Note: the PDK is modified. The flow below ran on ASAP7 with modified .lib files, in which the cells' delays, pin capacitances and power were randomly rescaled. The results are therefore not those of the original ASAP7. The other PDK files (.lef, .gds, wire RC) are unchanged.

===== src/rtl/sync_in_multi.sv =====
// Multi-channel sync-input synchroniser, glitch filter and per-channel edge-pulse generator.
// Optional per-channel watchdog enabled by defining SYNC_TIMEOUT_EN.
module sync_in_multi #(
    parameter int NUM_CH         = 4,
    parameter int SYNC_STAGES    = 2,
    parameter int FILTER_CYCLES  = 0,
    parameter int TIMEOUT_CYCLES = 1000000
) (
    input  logic                  clk,
    input  logic                  rst,
    input  logic [NUM_CH-1:0]     sync_in,
    input  logic [2*NUM_CH-1:0]   edge_mode,
    output logic [NUM_CH-1:0]     sync_level,
    output logic [NUM_CH-1:0]     sync_pulse,
    output logic                  sync_pulse_any,
    output logic [NUM_CH-1:0]     sync_timeout
);

    localparam int CNT_W = (FILTER_CYCLES > 0) ? $clog2(FILTER_CYCLES + 1) : 1;
    localparam logic [CNT_W-1:0] FILT_MAX = CNT_W'(FILTER_CYCLES);

    typedef enum logic {
        ST_LOW  = 1'b0,
        ST_HIGH = 1'b1
    } state_t;

    logic [NUM_CH-1:0] pulse_d;
    logic              pulse_any_d;
    logic              pulse_any_q;

    generate
        if (NUM_CH < 1 || SYNC_STAGES < 2 || FILTER_CYCLES < 0 || TIMEOUT_CYCLES < 1) begin : g_bad_params
            $error("sync_in_multi: illegal parameter value");
        end
    endgenerate

    genvar gi;
    generate
        for (gi = 0; gi < NUM_CH; gi++) begin : g_ch
            logic [SYNC_STAGES-1:0] sync_d, sync_q;
            logic [CNT_W-1:0]       cnt_d, cnt_q;
            state_t                 state_d, state_q;
            logic                   pulse_q;
            logic                   pulse_nxt;
            logic                   s;
            logic [1:0]             mode;

            assign s    = sync_q[SYNC_STAGES-1];
            assign mode = edge_mode[2*gi+1 -: 2];

            // Filter counts consecutive samples that disagree with the accepted level.
            always_comb begin
                sync_d    = {sync_q[SYNC_STAGES-2:0], sync_in[gi]};
                cnt_d     = '0;
                state_d   = state_q;
                pulse_nxt = 1'b0;
                if (s == (state_q == ST_HIGH)) begin
                    cnt_d = '0;
                end else if (cnt_q != FILT_MAX) begin
                    cnt_d = cnt_q + CNT_W'(1);
                end else begin
                    state_d   = (state_q == ST_HIGH) ? ST_LOW : ST_HIGH;
                    pulse_nxt = s ? mode[0] : mode[1];
                end
            end

            always_ff @(posedge clk) begin
                if (rst) begin
                    sync_q  <= '0;
                    cnt_q   <= '0;
                    state_q <= ST_LOW;
                    pulse_q <= 1'b0;
                end else begin
                    sync_q  <= sync_d;
                    cnt_q   <= cnt_d;
                    state_q <= state_d;
                    pulse_q <= pulse_nxt;
                end
            end

            assign pulse_d[gi]    = pulse_nxt;
            assign sync_level[gi] = (state_q == ST_HIGH);
            assign sync_pulse[gi] = pulse_q;

`ifdef SYNC_TIMEOUT_EN
            localparam int TO_W = (TIMEOUT_CYCLES > 0) ? $clog2(TIMEOUT_CYCLES + 1) : 1;
            localparam logic [TO_W-1:0] TO_MAX = TO_W'(TIMEOUT_CYCLES);

            logic [TO_W-1:0] wd_d, wd_q;
            logic            timeout_d, timeout_q;

            // Saturating watchdog; a disabled channel never times out.
            always_comb begin
                wd_d = wd_q;
                if (pulse_q || mode == 2'b00) begin
                    wd_d = '0;
                end else if (wd_q != TO_MAX) begin
                    wd_d = wd_q + TO_W'(1);
                end
                timeout_d = (wd_d == TO_MAX);
            end

            always_ff @(posedge clk) begin
                if (rst) begin
                    wd_q      <= '0;
                    timeout_q <= 1'b0;
                end else begin
                    wd_q      <= wd_d;
                    timeout_q <= timeout_d;
                end
            end

            assign sync_timeout[gi] = timeout_q;
`else
            assign sync_timeout[gi] = 1'b0;
`endif
        end
    endgenerate

    always_comb begin
        pulse_any_d = |pulse_d;
    end

    always_ff @(posedge clk) begin
        if (rst) begin
            pulse_any_q <= 1'b0;
        end else begin
            pulse_any_q <= pulse_any_d;
        end
    end

    assign sync_pulse_any = pulse_any_q;

endmodule


===== config.mk =====
export PLATFORM = asap7
export DESIGN_NAME = sync_in_multi
export DESIGN_NICKNAME = d
export VERILOG_FILES = /design/src/rtl/sync_in_multi.sv
export SDC_FILE = /design/constraint.sdc
export NUM_CORES = 1
export LEC_CHECK = 0
export BUFFER_PORTS_ARGS = -buffer_cell BUFx2_ASAP7_75t_R
export CAP_MARGIN = 15
export CELL_PAD_IN_SITES_DETAIL_PLACEMENT = 1
export CELL_PAD_IN_SITES_GLOBAL_PLACEMENT = 1
export CORE_ASPECT_RATIO = 1.25
export CORE_MARGIN = 1
export CORE_UTILIZATION = 42
export CORNER = TC
export CTS_CLUSTER_SIZE = 10
export DETAILED_ROUTE_END_ITERATION = 7
export MAX_ROUTING_LAYER = M5
export PLACE_DENSITY_LB_ADDON = 0.2
export SLEW_MARGIN = 20
export SYNTH_ARGS = -nofsm -noshare
export SYNTH_HDL_FRONTEND = slang
export SYNTH_SLANG_ARGS = --single-unit
export TC_NLDM_LIB_FILES = /design/modified/asap7sc7p5t_AO_RVT_TT_nldm_211120.lib /design/modified/asap7sc7p5t_INVBUF_RVT_TT_nldm_220122.lib /design/modified/asap7sc7p5t_OA_RVT_TT_nldm_211120.lib /design/modified/asap7sc7p5t_SIMPLE_RVT_TT_nldm_211120.lib /design/modified/asap7sc7p5t_SEQ_RVT_TT_nldm_220123.lib

===== constraint.sdc =====
# times in ps, capacitances in fF
create_clock -name clk -period 270 [get_ports clk]
set_input_delay 27 -clock clk [delete_from_list [all_inputs] [get_ports clk]]
set_output_delay 27 -clock clk [all_outputs]
set_load 2 [all_outputs]

===== asap7_excerpts/config.mk =====
# From asap7/config.mk (excerpt)
# The design's config.mk overrides what is set with ?=.
export DONT_USE_CELLS          = *x1p*_ASAP7* *xp*_ASAP7*
export DONT_USE_CELLS          += SDF* ICG*
export IO_PLACER_H             ?= M4
export IO_PLACER_V             ?= M5
export MIN_ROUTING_LAYER       ?= M2
export MIN_CLK_ROUTING_LAYER   ?= M4
export MAX_ROUTING_LAYER       ?= M7

===== asap7_excerpts/tech.lef =====
# From asap7/lef/asap7_tech_1x_201209.lef (excerpt)
LAYER M2
  TYPE ROUTING ;
  DIRECTION HORIZONTAL ;
  WIDTH 0.018 ;
  PITCH 0.045 0.036 ;
END M2
LAYER M3
  TYPE ROUTING ;
  DIRECTION VERTICAL ;
  PITCH 0.036 ;
  WIDTH 0.018 ;
END M3
LAYER M4
  TYPE ROUTING ;
  DIRECTION HORIZONTAL ;
  PITCH 0.048 ;
  WIDTH 0.024 ;
END M4
LAYER M5
  TYPE ROUTING ;
  DIRECTION VERTICAL ;
  PITCH 0.048 ;
  WIDTH 0.024 ;
END M5
LAYER M6
  TYPE ROUTING ;
  DIRECTION HORIZONTAL ;
  PITCH 0.064 ;
  WIDTH 0.032 ;
END M6
LAYER M7
  TYPE ROUTING ;
  DIRECTION VERTICAL ;
  PITCH 0.064 ;
  WIDTH 0.032 ;
  TYPE ROUTING ;
  DIRECTION VERTICAL ;
END M7
# From asap7/lef/asap7sc7p5t_28_R_1x_220121a.lef (excerpt)
SITE asap7sc7p5t
  CLASS CORE ;
  SIZE 0.054 BY 0.270 ;
END asap7sc7p5t

===== asap7_excerpts/setRC.tcl =====
# From asap7/setRC.tcl (excerpt)
# kohm/um and fF/um, for estimates until the routed wires are extracted.
set_layer_rc -layer M2 -resistance 4.62311E-02 -capacitance 1.84542E-01
set_layer_rc -layer M3 -resistance 3.63251E-02 -capacitance 1.53955E-01
set_layer_rc -layer M4 -resistance 2.03083E-02 -capacitance 1.89434E-01
set_layer_rc -layer M5 -resistance 1.93005E-02 -capacitance 1.71593E-01
set_layer_rc -layer M6 -resistance 1.18619E-02 -capacitance 1.76146E-01
set_layer_rc -layer M7 -resistance 1.25311E-02 -capacitance 1.47030E-01
set_wire_rc -signal -resistance 3.23151E-02 -capacitance 1.73323E-01
set_wire_rc -clock -resistance 5.13971E-02 -capacitance 1.44549E-01

===== asap7_excerpts/modified/cells.lib =====
/* modified .lib: these are not the original PDK's values */
/* An excerpt, not the whole library; the values are the modified ones that the flow read. It holds,
   for a selection of cell families, the type with the most instances after synthesis. Some cells of
   the worst setup path after layout are included. Some of that path's arcs have their delay table,
   with only the index points near the path's slews and loads. Further tables are examples, with
   their first few index points only. Units and nominal conditions, the same in each file, are given
   once. Other cells, attributes and tables are omitted. */
/* /design/modified/asap7sc7p5t_AO_RVT_TT_nldm_211120.lib (modified) */
library (asap7sc7p5t_AO_RVT_TT_nldm_211120) {
  delay_model : table_lookup;
  capacitive_load_unit (1,ff);
  leakage_power_unit : "1pW";
  time_unit : "1ps";
  voltage_unit : "1V";
  nom_voltage : 0.7;
  lu_table_template (delay_template_7x7_x1) {
    variable_1 : input_net_transition;
    variable_2 : total_output_net_capacitance;
  }
  cell (AOI21x1_ASAP7_75t_R) {
    area : 0.11664;
    leakage_power () {
      value : 140.924;
    }
    pin (Y) {
      direction : output;
      function : "(!A1 * !B) + (!A2 * !B)";
      timing () {
        related_pin : "A2";
        timing_sense : negative_unate;
        timing_type : combinational;
        cell_rise (delay_template_7x7_x1) {
          index_1 ("10, 20");
          index_2 ("0.36, 0.72");
          values ( \
            "11.5316, 13.1359", \
            "14.0901, 15.9514" \
          );
        }
      }
    }
    pin (A1) {
      direction : input;
      capacitance : 1.29052;
    }
    pin (A2) {
      direction : input;
      capacitance : 1.11742;
    }
    pin (B) {
      direction : input;
      capacitance : 1.31587;
    }
  }
}
/* /design/modified/asap7sc7p5t_INVBUF_RVT_TT_nldm_220122.lib (modified) */
library (asap7sc7p5t_INVBUF_RVT_TT_nldm_211120) {
  lu_table_template (delay_template_7x7_x1) {
    variable_1 : input_net_transition;
    variable_2 : total_output_net_capacitance;
  }
  power_lut_template (power_template_7x7_x1) {
    variable_1 : input_transition_time;
    variable_2 : total_output_net_capacitance;
  }
  cell (BUFx2_ASAP7_75t_R) {
    area : 0.0729;
    leakage_power () {
      value : 211.46;
    }
    pin (Y) {
      direction : output;
      function : "A";
      timing () {
        related_pin : "A";
        timing_sense : positive_unate;
        timing_type : combinational;
        cell_rise (delay_template_7x7_x1) {
          index_1 ("5, 10, 20");
          index_2 ("1.44, 2.88, 5.76");
          values ( \
            "14.0541, 16.8057, 21.764", \
            "15.5293, 18.2231, 23.2723", \
            "18.2103, 20.9223, 25.8588" \
          );
        }
      }
      internal_power () {
        related_pin : "A";
        rise_power (power_template_7x7_x1) {
          index_1 ("5, 10");
          index_2 ("1.44, 2.88");
          values ( \
            "0.206814, 0.216704", \
            "0.202476, 0.211545" \
          );
        }
      }
    }
    pin (A) {
      direction : input;
      capacitance : 0.523593;
    }
  }
  cell (INVx1_ASAP7_75t_R) {
    area : 0.04374;
    leakage_power () {
      value : 96.1785;
    }
    pin (Y) {
      direction : output;
      function : "!A";
      timing () {
        related_pin : "A";
        timing_sense : negative_unate;
        timing_type : combinational;
        cell_rise (delay_template_7x7_x1) {
          index_1 ("20, 40");
          index_2 ("0.72, 1.44, 2.88");
          values ( \
            "11.3613, 14.9632, 20.7413", \
            "15.3761, 20.2846, 27.6714" \
          );
        }
      }
    }
    pin (A) {
      direction : input;
      capacitance : 0.706718;
    }
  }
}
/* /design/modified/asap7sc7p5t_OA_RVT_TT_nldm_211120.lib (modified) */
library (asap7sc7p5t_OA_RVT_TT_nldm_211120) {
  lu_table_template (delay_template_7x7_x1) {
    variable_1 : input_net_transition;
    variable_2 : total_output_net_capacitance;
  }
  cell (OA211x2_ASAP7_75t_R) {
    area : 0.11664;
    leakage_power () {
      value : 240.838;
    }
    pin (Y) {
      direction : output;
      function : "(A1 * B * C) + (A2 * B * C)";
      timing () {
        related_pin : "A1";
        timing_sense : positive_unate;
        timing_type : combinational;
        cell_rise (delay_template_7x7_x1) {
          index_1 ("5, 10");
          index_2 ("1.44, 2.88");
          values ( \
            "23.4443, 27.1753", \
            "24.7, 28.4357" \
          );
        }
      }
    }
    pin (A1) {
      direction : input;
      capacitance : 0.458806;
    }
    pin (A2) {
      direction : input;
      capacitance : 0.485894;
    }
    pin (B) {
      direction : input;
      capacitance : 0.370183;
    }
    pin (C) {
      direction : input;
      capacitance : 0.380187;
    }
  }
}
/* /design/modified/asap7sc7p5t_SIMPLE_RVT_TT_nldm_211120.lib (modified) */
library (asap7sc7p5t_SIMPLE_RVT_TT_nldm_211120) {
  lu_table_template (delay_template_7x7_x1) {
    variable_1 : input_net_transition;
    variable_2 : total_output_net_capacitance;
  }
  power_lut_template (power_template_7x7_x1) {
    variable_1 : input_transition_time;
    variable_2 : total_output_net_capacitance;
  }
  cell (AND4x1_ASAP7_75t_R) {
    area : 0.10206;
    leakage_power () {
      value : 128.058;
    }
    pin (Y) {
      direction : output;
      function : "(A * B * C * D)";
      timing () {
        related_pin : "C";
        timing_sense : positive_unate;
        timing_type : combinational;
        cell_rise (delay_template_7x7_x1) {
          index_1 ("5, 10, 20, 40");
          index_2 ("0.72, 1.44");
          values ( \
            "23.5894, 26.9604", \
            "24.4207, 27.7815", \
            "25.898, 29.2568", \
            "28.6051, 31.9954" \
          );
        }
      }
    }
    pin (A) {
      direction : input;
      capacitance : 0.505427;
    }
    pin (B) {
      direction : input;
      capacitance : 0.469643;
    }
    pin (C) {
      direction : input;
      capacitance : 0.466908;
    }
    pin (D) {
      direction : input;
      capacitance : 0.482612;
    }
  }
  cell (NAND2x1_ASAP7_75t_R) {
    area : 0.08748;
    leakage_power () {
      value : 137.766;
    }
    pin (Y) {
      direction : output;
      function : "(!A) + (!B)";
      timing () {
        related_pin : "A";
        timing_sense : negative_unate;
        timing_type : combinational;
        cell_rise (delay_template_7x7_x1) {
          index_1 ("5, 10, 20");
          index_2 ("0.72, 1.44, 2.88");
          values ( \
            "8.30168, 10.673, 15.2982", \
            "9.674, 12.1232, 16.733", \
            "12.6006, 15.0036, 19.6705" \
          );
        }
      }
    }
    pin (A) {
      direction : input;
      capacitance : 1.17832;
    }
    pin (B) {
      direction : input;
      capacitance : 1.17849;
    }
  }
  cell (NOR2x1_ASAP7_75t_R) {
    area : 0.08748;
    leakage_power () {
      value : 125.556;
    }
    pin (Y) {
      direction : output;
      function : "(!A * !B)";
      timing () {
        related_pin : "B";
        timing_sense : negative_unate;
        timing_type : combinational;
        cell_fall (delay_template_7x7_x1) {
          index_1 ("5, 10, 20");
          index_2 ("1.44, 2.88");
          values ( \
            "9.03985, 13.3824", \
            "10.5029, 14.9648", \
            "13.499, 18.079" \
          );
        }
      }
      internal_power () {
        related_pin : "B";
        rise_power (power_template_7x7_x1) {
          index_1 ("5, 10");
          index_2 ("0.72, 1.44");
          values ( \
            "0.339841, 0.346501", \
            "0.329066, 0.339315" \
          );
        }
      }
    }
    pin (A) {
      direction : input;
      capacitance : 0.971319;
    }
    pin (B) {
      direction : input;
      capacitance : 0.986665;
    }
  }
  cell (OR3x2_ASAP7_75t_R) {
    area : 0.10206;
    leakage_power () {
      value : 253.124;
    }
    pin (Y) {
      direction : output;
      function : "(A) + (B) + (C)";
      timing () {
        related_pin : "C";
        timing_sense : positive_unate;
        timing_type : combinational;
        cell_rise (delay_template_7x7_x1) {
          index_1 ("20, 40");
          index_2 ("1.44, 2.88, 5.76");
          values ( \
            "20.0153, 23.036, 28.6097", \
            "25.0509, 28.1212, 33.7421" \
          );
        }
      }
    }
    pin (A) {
      direction : input;
      capacitance : 0.508656;
    }
    pin (B) {
      direction : input;
      capacitance : 0.473956;
    }
    pin (C) {
      direction : input;
      capacitance : 0.499204;
    }
  }
  cell (TIELOx1_ASAP7_75t_R) {
    area : 0.04374;
    leakage_power () {
      value : 1.57281;
    }
    pin (L) {
      direction : output;
      function : "0";
    }
  }
}
/* /design/modified/asap7sc7p5t_SEQ_RVT_TT_nldm_220123.lib (modified) */
library (asap7sc7p5t_SEQ_RVT_TT_nldm_220123) {
  lu_table_template (delay_template_7x7) {
    variable_1 : input_net_transition;
    variable_2 : total_output_net_capacitance;
  }
  power_lut_template (passive_power_template_7x1) {
    variable_1 : input_transition_time;
  }
  cell (DFFHQNx1_ASAP7_75t_R) {
    area : 0.2916;
    leakage_power () {
      value : 218.25;
    }
    pin (QN) {
      direction : output;
      function : "IQN";
      timing () {
        related_pin : "CLK";
        timing_sense : non_unate;
        timing_type : rising_edge;
        cell_fall (delay_template_7x7) {
          index_1 ("20, 40");
          index_2 ("1.44, 2.88");
          values ( \
            "63.9853, 73.5474", \
            "70.4592, 80.0194" \
          );
        }
      }
    }
    pin (CLK) {
      direction : input;
      capacitance : 0.43201;
      internal_power () {
        when : "(!D * !QN)";
        fall_power (passive_power_template_7x1) {
          index_1 ("5, 10, 20");
          values ( \
            "0.929616, 0.924056, 0.9145" \
          );
        }
      }
    }
    pin (D) {
      direction : input;
      capacitance : 0.508528;
    }
    ff (IQN,IQNN) {
      clocked_on : "CLK";
      next_state : "!D";
    }
  }
}

# results with the modified .lib
Word level (Yosys, flattened, before mapping). Index checks and enable logic that the tools add are counted.

Input port bits: 14. Logic and storage cells: 58. Register bits after elaboration: 21.

Add/sub/neg operators: 4. Reduce and logical (&&, ||, !) cells: 9. Bitwise gates (word level): 8. Equality and inequality tests: 4. Muxes and demuxes: 16.

Operators with widths (number): 2-to-1 mux 1 bit (16); OR reduction 3 bit (4); NOT 1 bit (8); AND reduction 2 bit (4); adder 1 bit, second input constant (4); == test 1 bit (4); OR reduction 4 bit (1).

Depth between registers and ports, before layout.
Depth after elaboration: 4. Mapped depth: 5. Depth with buffers taken out: 5.

Worst setup path before layout. No wires, ideal clock.

Path type: register to register. From: register g_ch[2].sync_q[1]. To: register pulse_any_q (netlist: sync_pulse_any). Cell stages (with the launch flop): 6. Data arrival time: 159.0 ps. Slack: 103.9 ps. Period minus slack after synthesis: 166.1 ps. Cells stage by stage: DFFHQNx1 -> INVx1 -> AND3x1 -> OA211x2 -> BUFx6f -> OR3x2.

Longest elaborated chain between the ends: 4. Elaborated cells on any way between the ends: 5.

Ends and longest elaborated chain: start, declared (RTL line 40) `logic [SYNC_STAGES-1:0] sync_d, sync_q;`; start signal, assigned (RTL line 74) `sync_q <= sync_d;`; 2-to-1 mux 1 bit (RTL line 63) `pulse_nxt = s ? mode[0] : mode[1];`; 2-to-1 mux 1 bit (RTL line 59) `end else if (cnt_q != FILT_MAX) begin`; 2-to-1 mux 1 bit (*) (RTL line 57) `if (s == (state_q == ST_HIGH)) begin`; OR reduction 4 bit (*) (RTL line 121) `pulse_any_d = |pulse_d;`; end signal, assigned (RTL line 128) `pulse_any_q <= pulse_any_d;`; end, declared (RTL line 29) `logic pulse_any_q;`.

Every way passes the cells marked *; elsewhere a longest branch is shown, timed or not. A chain may end at the register's enable or synchronous reset.

Final worst setup path.
From: register g_ch[3].sync_q[1]. To: register pulse_any_q (netlist: sync_pulse_any).

Longest elaborated chain between the ends: 4. Elaborated cells on any way between the ends: 5.

Ends and longest elaborated chain (RTL line): start, declared (40); start signal, assigned (74); 2-to-1 mux 1 bit (63); 2-to-1 mux 1 bit (59); 2-to-1 mux 1 bit (*) (57); OR reduction 4 bit (*) (121).

Marks and branches as above.

Cells and area after synthesis, for the excerpt's cell types.
Instances and area: DFFHQNx1 (number 21, area of all instances 6.124 um2); BUFx2 (number 16, area of all instances 1.166 um2); INVx1 (number 11, area of all instances 0.481 um2); NOR2x1 (number 8, area of all instances 0.700 um2); OA211x2 (number 6, area of all instances 0.700 um2); AND4x1 (number 4, area of all instances 0.408 um2); NAND2x1 (number 4, area of all instances 0.350 um2); AOI21x1 (number 1, area of all instances 0.117 um2); OR3x2 (number 1, area of all instances 0.102 um2); TIELOx1 (number 1, area of all instances 0.044 um2); other types (7) (number 14, area of all instances 1.414 um2); total (number 87, area of all instances 11.606 um2).

Worst setup path after layout, arc by arc. With extracted wires. A load is pins plus wire; the timer also models wire resistance, so a delay can differ from the table's value at that load.

Path type: register to register. Clock arrival at the launching flip-flop: 35.8 ps.

Arcs: DFFHQNx1 (timing arc CLK->QN, edges rise->fall, input wire delay 0.0 ps, slew at the input 25.1 ps, fanout 3, output load 2.71 fF, arc delay 74.0 ps, output arrival 109.7 ps); INVx1 (timing arc A->Y, edges fall->rise, input wire delay 0.1 ps, slew at the input 39.3 ps, fanout 1, output load 0.53 fF, arc delay 14.0 ps, output arrival 123.9 ps); AND4x1 (timing arc C->Y, edges rise->rise, input wire delay 0.0 ps, slew at the input 15.1 ps, fanout 1, output load 1.06 fF, arc delay 26.7 ps, output arrival 150.6 ps); NOR2x1 (timing arc B->Y, edges rise->fall, input wire delay 0.1 ps, slew at the input 14.6 ps, fanout 2, output load 2.20 fF, arc delay 14.2 ps, output arrival 164.9 ps); AOI21x1 (timing arc A2->Y, edges fall->rise, input wire delay 0.2 ps, slew at the input 19.2 ps, fanout 1, output load 0.57 fF, arc delay 15.0 ps, output arrival 180.1 ps); OR3x2 (timing arc C->Y, edges rise->rise, input wire delay 0.0 ps, slew at the input 22.3 ps, fanout 1, output load 0.55 fF, arc delay 18.7 ps, output arrival 198.9 ps).

Data arrival time: 198.9 ps. Data required time: 294.5 ps. Slack: 95.5 ps.

# results with the modified .lib
==> tab_implementation.tex <==
\begin{tabular}{lr}
\hline
Metric & Value \\
\hline
\multicolumn{2}{l}{\textbf{STA}} \\
Shortest clock period the worst path allows after layout & 174.5 ps \\
Setup TNS Final & 0 ps \\
RSZ-0062 raised after global routing & no \\
Final worst-path cycle share & 64.61\% \\
Fin Clk Skew & 2.746 ps \\
Slew at the pin with the worst max-slew slack & 48.16 ps \\
Max-slew headroom at the worst pin & 84.95\% \\
Highest clock rate & 5.732 GHz \\
Number of max-slew violations in the final report & 0 \\
Final setup vio count & 0 \\
Total count of hold-check failures in the final report & 0 \\
\multicolumn{2}{l}{\textbf{Die}} \\
I/O pin count & 27 \\
Vertical extent of the die & 7.876 um \\
Horizontal extent of the die & 6.701 um \\
Die area & 52.78 um2 \\
Std cell rows & 21 \\
Initial core utilization & 44.08\% \\
CORE AREA & 26.33 um2 \\
\multicolumn{2}{l}{\textbf{Placement}} \\
Cell total after placement & 139 \\
Area after DPL & 13.08 um2 \\
Weighted congestion reported at the end of routability-driven placement & 0.5025 \\
DP Wirelength & 125 um \\
I/O Buffers & 22 \\
\multicolumn{2}{l}{\textbf{Worst setup path}} \\
Critical Path Source & g\_ch[3].sync\_q[1] \\
Classification of the worst setup path & flop to flop \\
Largest fanout on the critical path & 3 \\
Required time at the worst-slack endpoint & 294 ps \\
Cell with the biggest individual delay on the critical path & DFFHQNx1\_ASAP7\_75t\_R \\
Data arrival time at the worst-slack endpoint & 199 ps \\
Slowest Stage Delay on Critical Path & 74 ps \\
Crit-path cells & INVx1 -> AND4x1 -> NOR2x1 -> AOI21x1 -> OR3x2 \\
Category of the worst setup path capture point & flop \\
Type of element launching the critical path & flop \\
Worst R2R Start & g\_ch[3].sync\_q[1] \\
\multicolumn{2}{l}{\textbf{Drt}} \\
Vias per inst & 4.442 \\
Number of vias after detailed routing & 653 \\
Detailed-route DRC error count & 0 \\
Antenna Nets Post-Route & 0 \\
Top routing layer in use & M5 \\
M3 routed WL & 72 um \\
Detailed-routing iteration count for the pre-antenna-repair pass & 2 \\
Average wire per standard cell & 1.027 um \\
Total detailed-routing wirelength & 151 um \\
M2 Routed Length & 47 um \\
DRT iter0 DRCs & 20 \\
M4 wire len & 18 um \\
\multicolumn{2}{l}{\textbf{Layout}} \\
Share of final-layout standard cells stronger than drive strength 1 & 41.90\% \\
Total non-filler cell area in the finished layout & 13.66 um2 \\
Final-layout fill cell count & 198 \\
Number of nets in the finished design & 120 \\
Post-route insts no fill & 147 \\
Layout area overhead & 17.71\% \\
Antenna cells & 0 \\
\multicolumn{2}{l}{\textbf{Clock network}} \\
Clock buffer count from CTS & 3 \\
Maximum count of clock buffers along a single path & 2 \\
Clock latency on the worst-skew pair & 36 ps \\
Maximum level of the CTS H-tree & 1 \\
Post-CTS resize count & 0 \\
Clock-pin transition on the worst setup and hold timing paths & 25 ps \\
CTS root buffer & BUFx2\_ASAP7\_75t\_R \\
CTS tree & built \\
CTS sink count & 21 \\
\multicolumn{2}{l}{\textbf{GRT}} \\
Pin count of the biggest net entering global routing & 12 \\
All-Layer GR Usage & 5.250\% \\
Wire length of the first global-routing pass & 259 um \\
Number of global-route vias before repair & 705 \\
Sum of overflow across all layers after global routing & 0 \\
\multicolumn{2}{l}{\textbf{Pwr}} \\
IR Drop Worst-Case VDD & 0.005935 V \\
Power density over cell area & 15820 nW/um2 \\
Leakage & 13.69 nW \\
\multicolumn{2}{l}{\textbf{Outcome}} \\
Run status & finished, final reports clean \\
\multicolumn{2}{l}{\textbf{Flow run}} \\
Number of violations of the max-capacitance limit & 0 \\
\multicolumn{2}{l}{\textbf{Synthesis}} \\
Flops \& latches, synth & 21 \\
Distinct cell type count after synthesis & 17 \\
Syn. warnings & 1 \\
Mapped cell area & 11.61 um2 \\
Synth Instances & 87 \\
Sequential cell area fraction in the yosys report & 52.76\% \\
Average footprint of a synthesized cell & 0.1334 um2 \\
\multicolumn{2}{l}{\textbf{Min path}} \\
Worst hold start & rst \\
Worst min path class & primary input to flop \\
\hline
\end{tabular}
cell usage after synthesis:
cell,instances,area (um2)
DFFHQNx1_ASAP7_75t_R,21,6.124
INVx1_ASAP7_75t_R,11,0.4811
OR3x2_ASAP7_75t_R,1,0.1021
BUFx12f_ASAP7_75t_R,1,0.2624
NAND2x1_ASAP7_75t_R,4,0.3499
OA211x2_ASAP7_75t_R,6,0.6998
BUFx3_ASAP7_75t_R,1,0.08748
INVx5_ASAP7_75t_R,1,0.1021
AND4x1_ASAP7_75t_R,4,0.4082
INVx2_ASAP7_75t_R,2,0.1166
BUFx2_ASAP7_75t_R,16,1.166
TIELOx1_ASAP7_75t_R,1,0.04374
AND2x2_ASAP7_75t_R,4,0.3499
BUFx6f_ASAP7_75t_R,1,0.1458
AOI21x1_ASAP7_75t_R,1,0.1166
AND3x1_ASAP7_75t_R,4,0.3499
NOR2x1_ASAP7_75t_R,8,0.6998
path summary, 6_finish.rpt:
kind,to,slack (ps),depth (start not counted)
max,sync_pulse_any,96,5
min,g_ch[2].sync_q[1],8,2
max reg2reg,sync_pulse_any,96,5
min reg2reg,g_ch[1].sync_q[1],54,1
cell type report:
type | instances | area [um2] | share of cell area (%)
Inverter | 14 | 0.6998 | 5.123
Timing Repair Buffer | 26 | 1.895 | 13.87
Clock buffer | 4 | 0.2916 | 2.134
Tie cell | 8 | 0.3499 | 2.561
Tap cell | 42 | 1.225 | 8.965
Sequential cell | 21 | 6.124 | 44.82
Multi-Input combinational cell | 32 | 3.076 | 22.52
metrics by stage:
step | hold slack, ps | worst slack [ps] | util (%) | power (W)
4_1_cts | 7.249 | 94.32 | 51.88 | 0.0002176
3_5_place_dp | 41.73 | 100.0 | 49.67 | 0.0001791
6_report | 7.903 | 95.54 | 51.88 | 0.0002162
5_1_grt | 6.817 | 89.35 | 51.88 | 0.0002212
2_1_floorplan | 28.36 | 103.9 | - | 0.0001779
3_3_place_gp | 41.53 | 101.5 | 49.67 | 0.0001789
metal layers:
layer	global-route usage (%)	vias up
M1	-	280
M2	6.072	320
M3	8.246	36
M4	2.817	17
M5	2.739	0
M6	-	0
M7	-	-
sequential cells by signal, summed over array words and instances (netlist names):
name,count
g_ch.sync_q,8
g_ch.state_q,4
g_ch.cnt_q,4
sync_pulse_any,1
g_ch.pulse_q,4
where the power goes:
group	total, W	internal (W)	switching (W)
Sequential	0.000157	0.000154	0.00000294
Clock	0.0000420	0.0000181	0.0000239
Combinational	0.0000175	0.0000101	0.00000744
worst max-delay path, delay by kind of cell (launching register included):
family | cells | cell delay (ps)
AND/OR/NAND/NOR | 3 | 60
buffers and inverters | 1 | 14
AO/OA/AOI/OAI | 1 | 15
flip-flops | 1 | 74
layout by cell type, fill, tap and decap left out:
cell type and instances:
AND2x2_ASAP7_75t_R 4, TIELOx1_ASAP7_75t_R 8, INVx1_ASAP7_75t_R 11, AND3x1_ASAP7_75t_R 4
OA211x2_ASAP7_75t_R 6, AOI21x1_ASAP7_75t_R 1, BUFx2_ASAP7_75t_R 30, AND4x1_ASAP7_75t_R 4
DFFHQNx1_ASAP7_75t_R 21, NOR2x1_ASAP7_75t_R 8, INVx2_ASAP7_75t_R 2, INVx5_ASAP7_75t_R 1
NAND2x1_ASAP7_75t_R 4, OR3x2_ASAP7_75t_R 1
logic make-up (layout without fill, tap and decap cells):
| group | after synthesis | count (layout) | share of synthesized area (%) |
|---|---|---|---|
| buf+inv | 33 | 44 | 20.35 |
| flops | 21 | 21 | 52.76 |
| simple gates | 25 | 25 | 19.47 |
| other cells | 1 | 8 | 0.3769 |
| compound gates | 7 | 7 | 7.035 |
timing repair:
action | 4_1_cts | 5_1_grt
setup buffers | 0 | 0
hold endpoints to repair | 4 | 0
hold buffers | 4 | 0
Power figures use the tool's default switching activity.
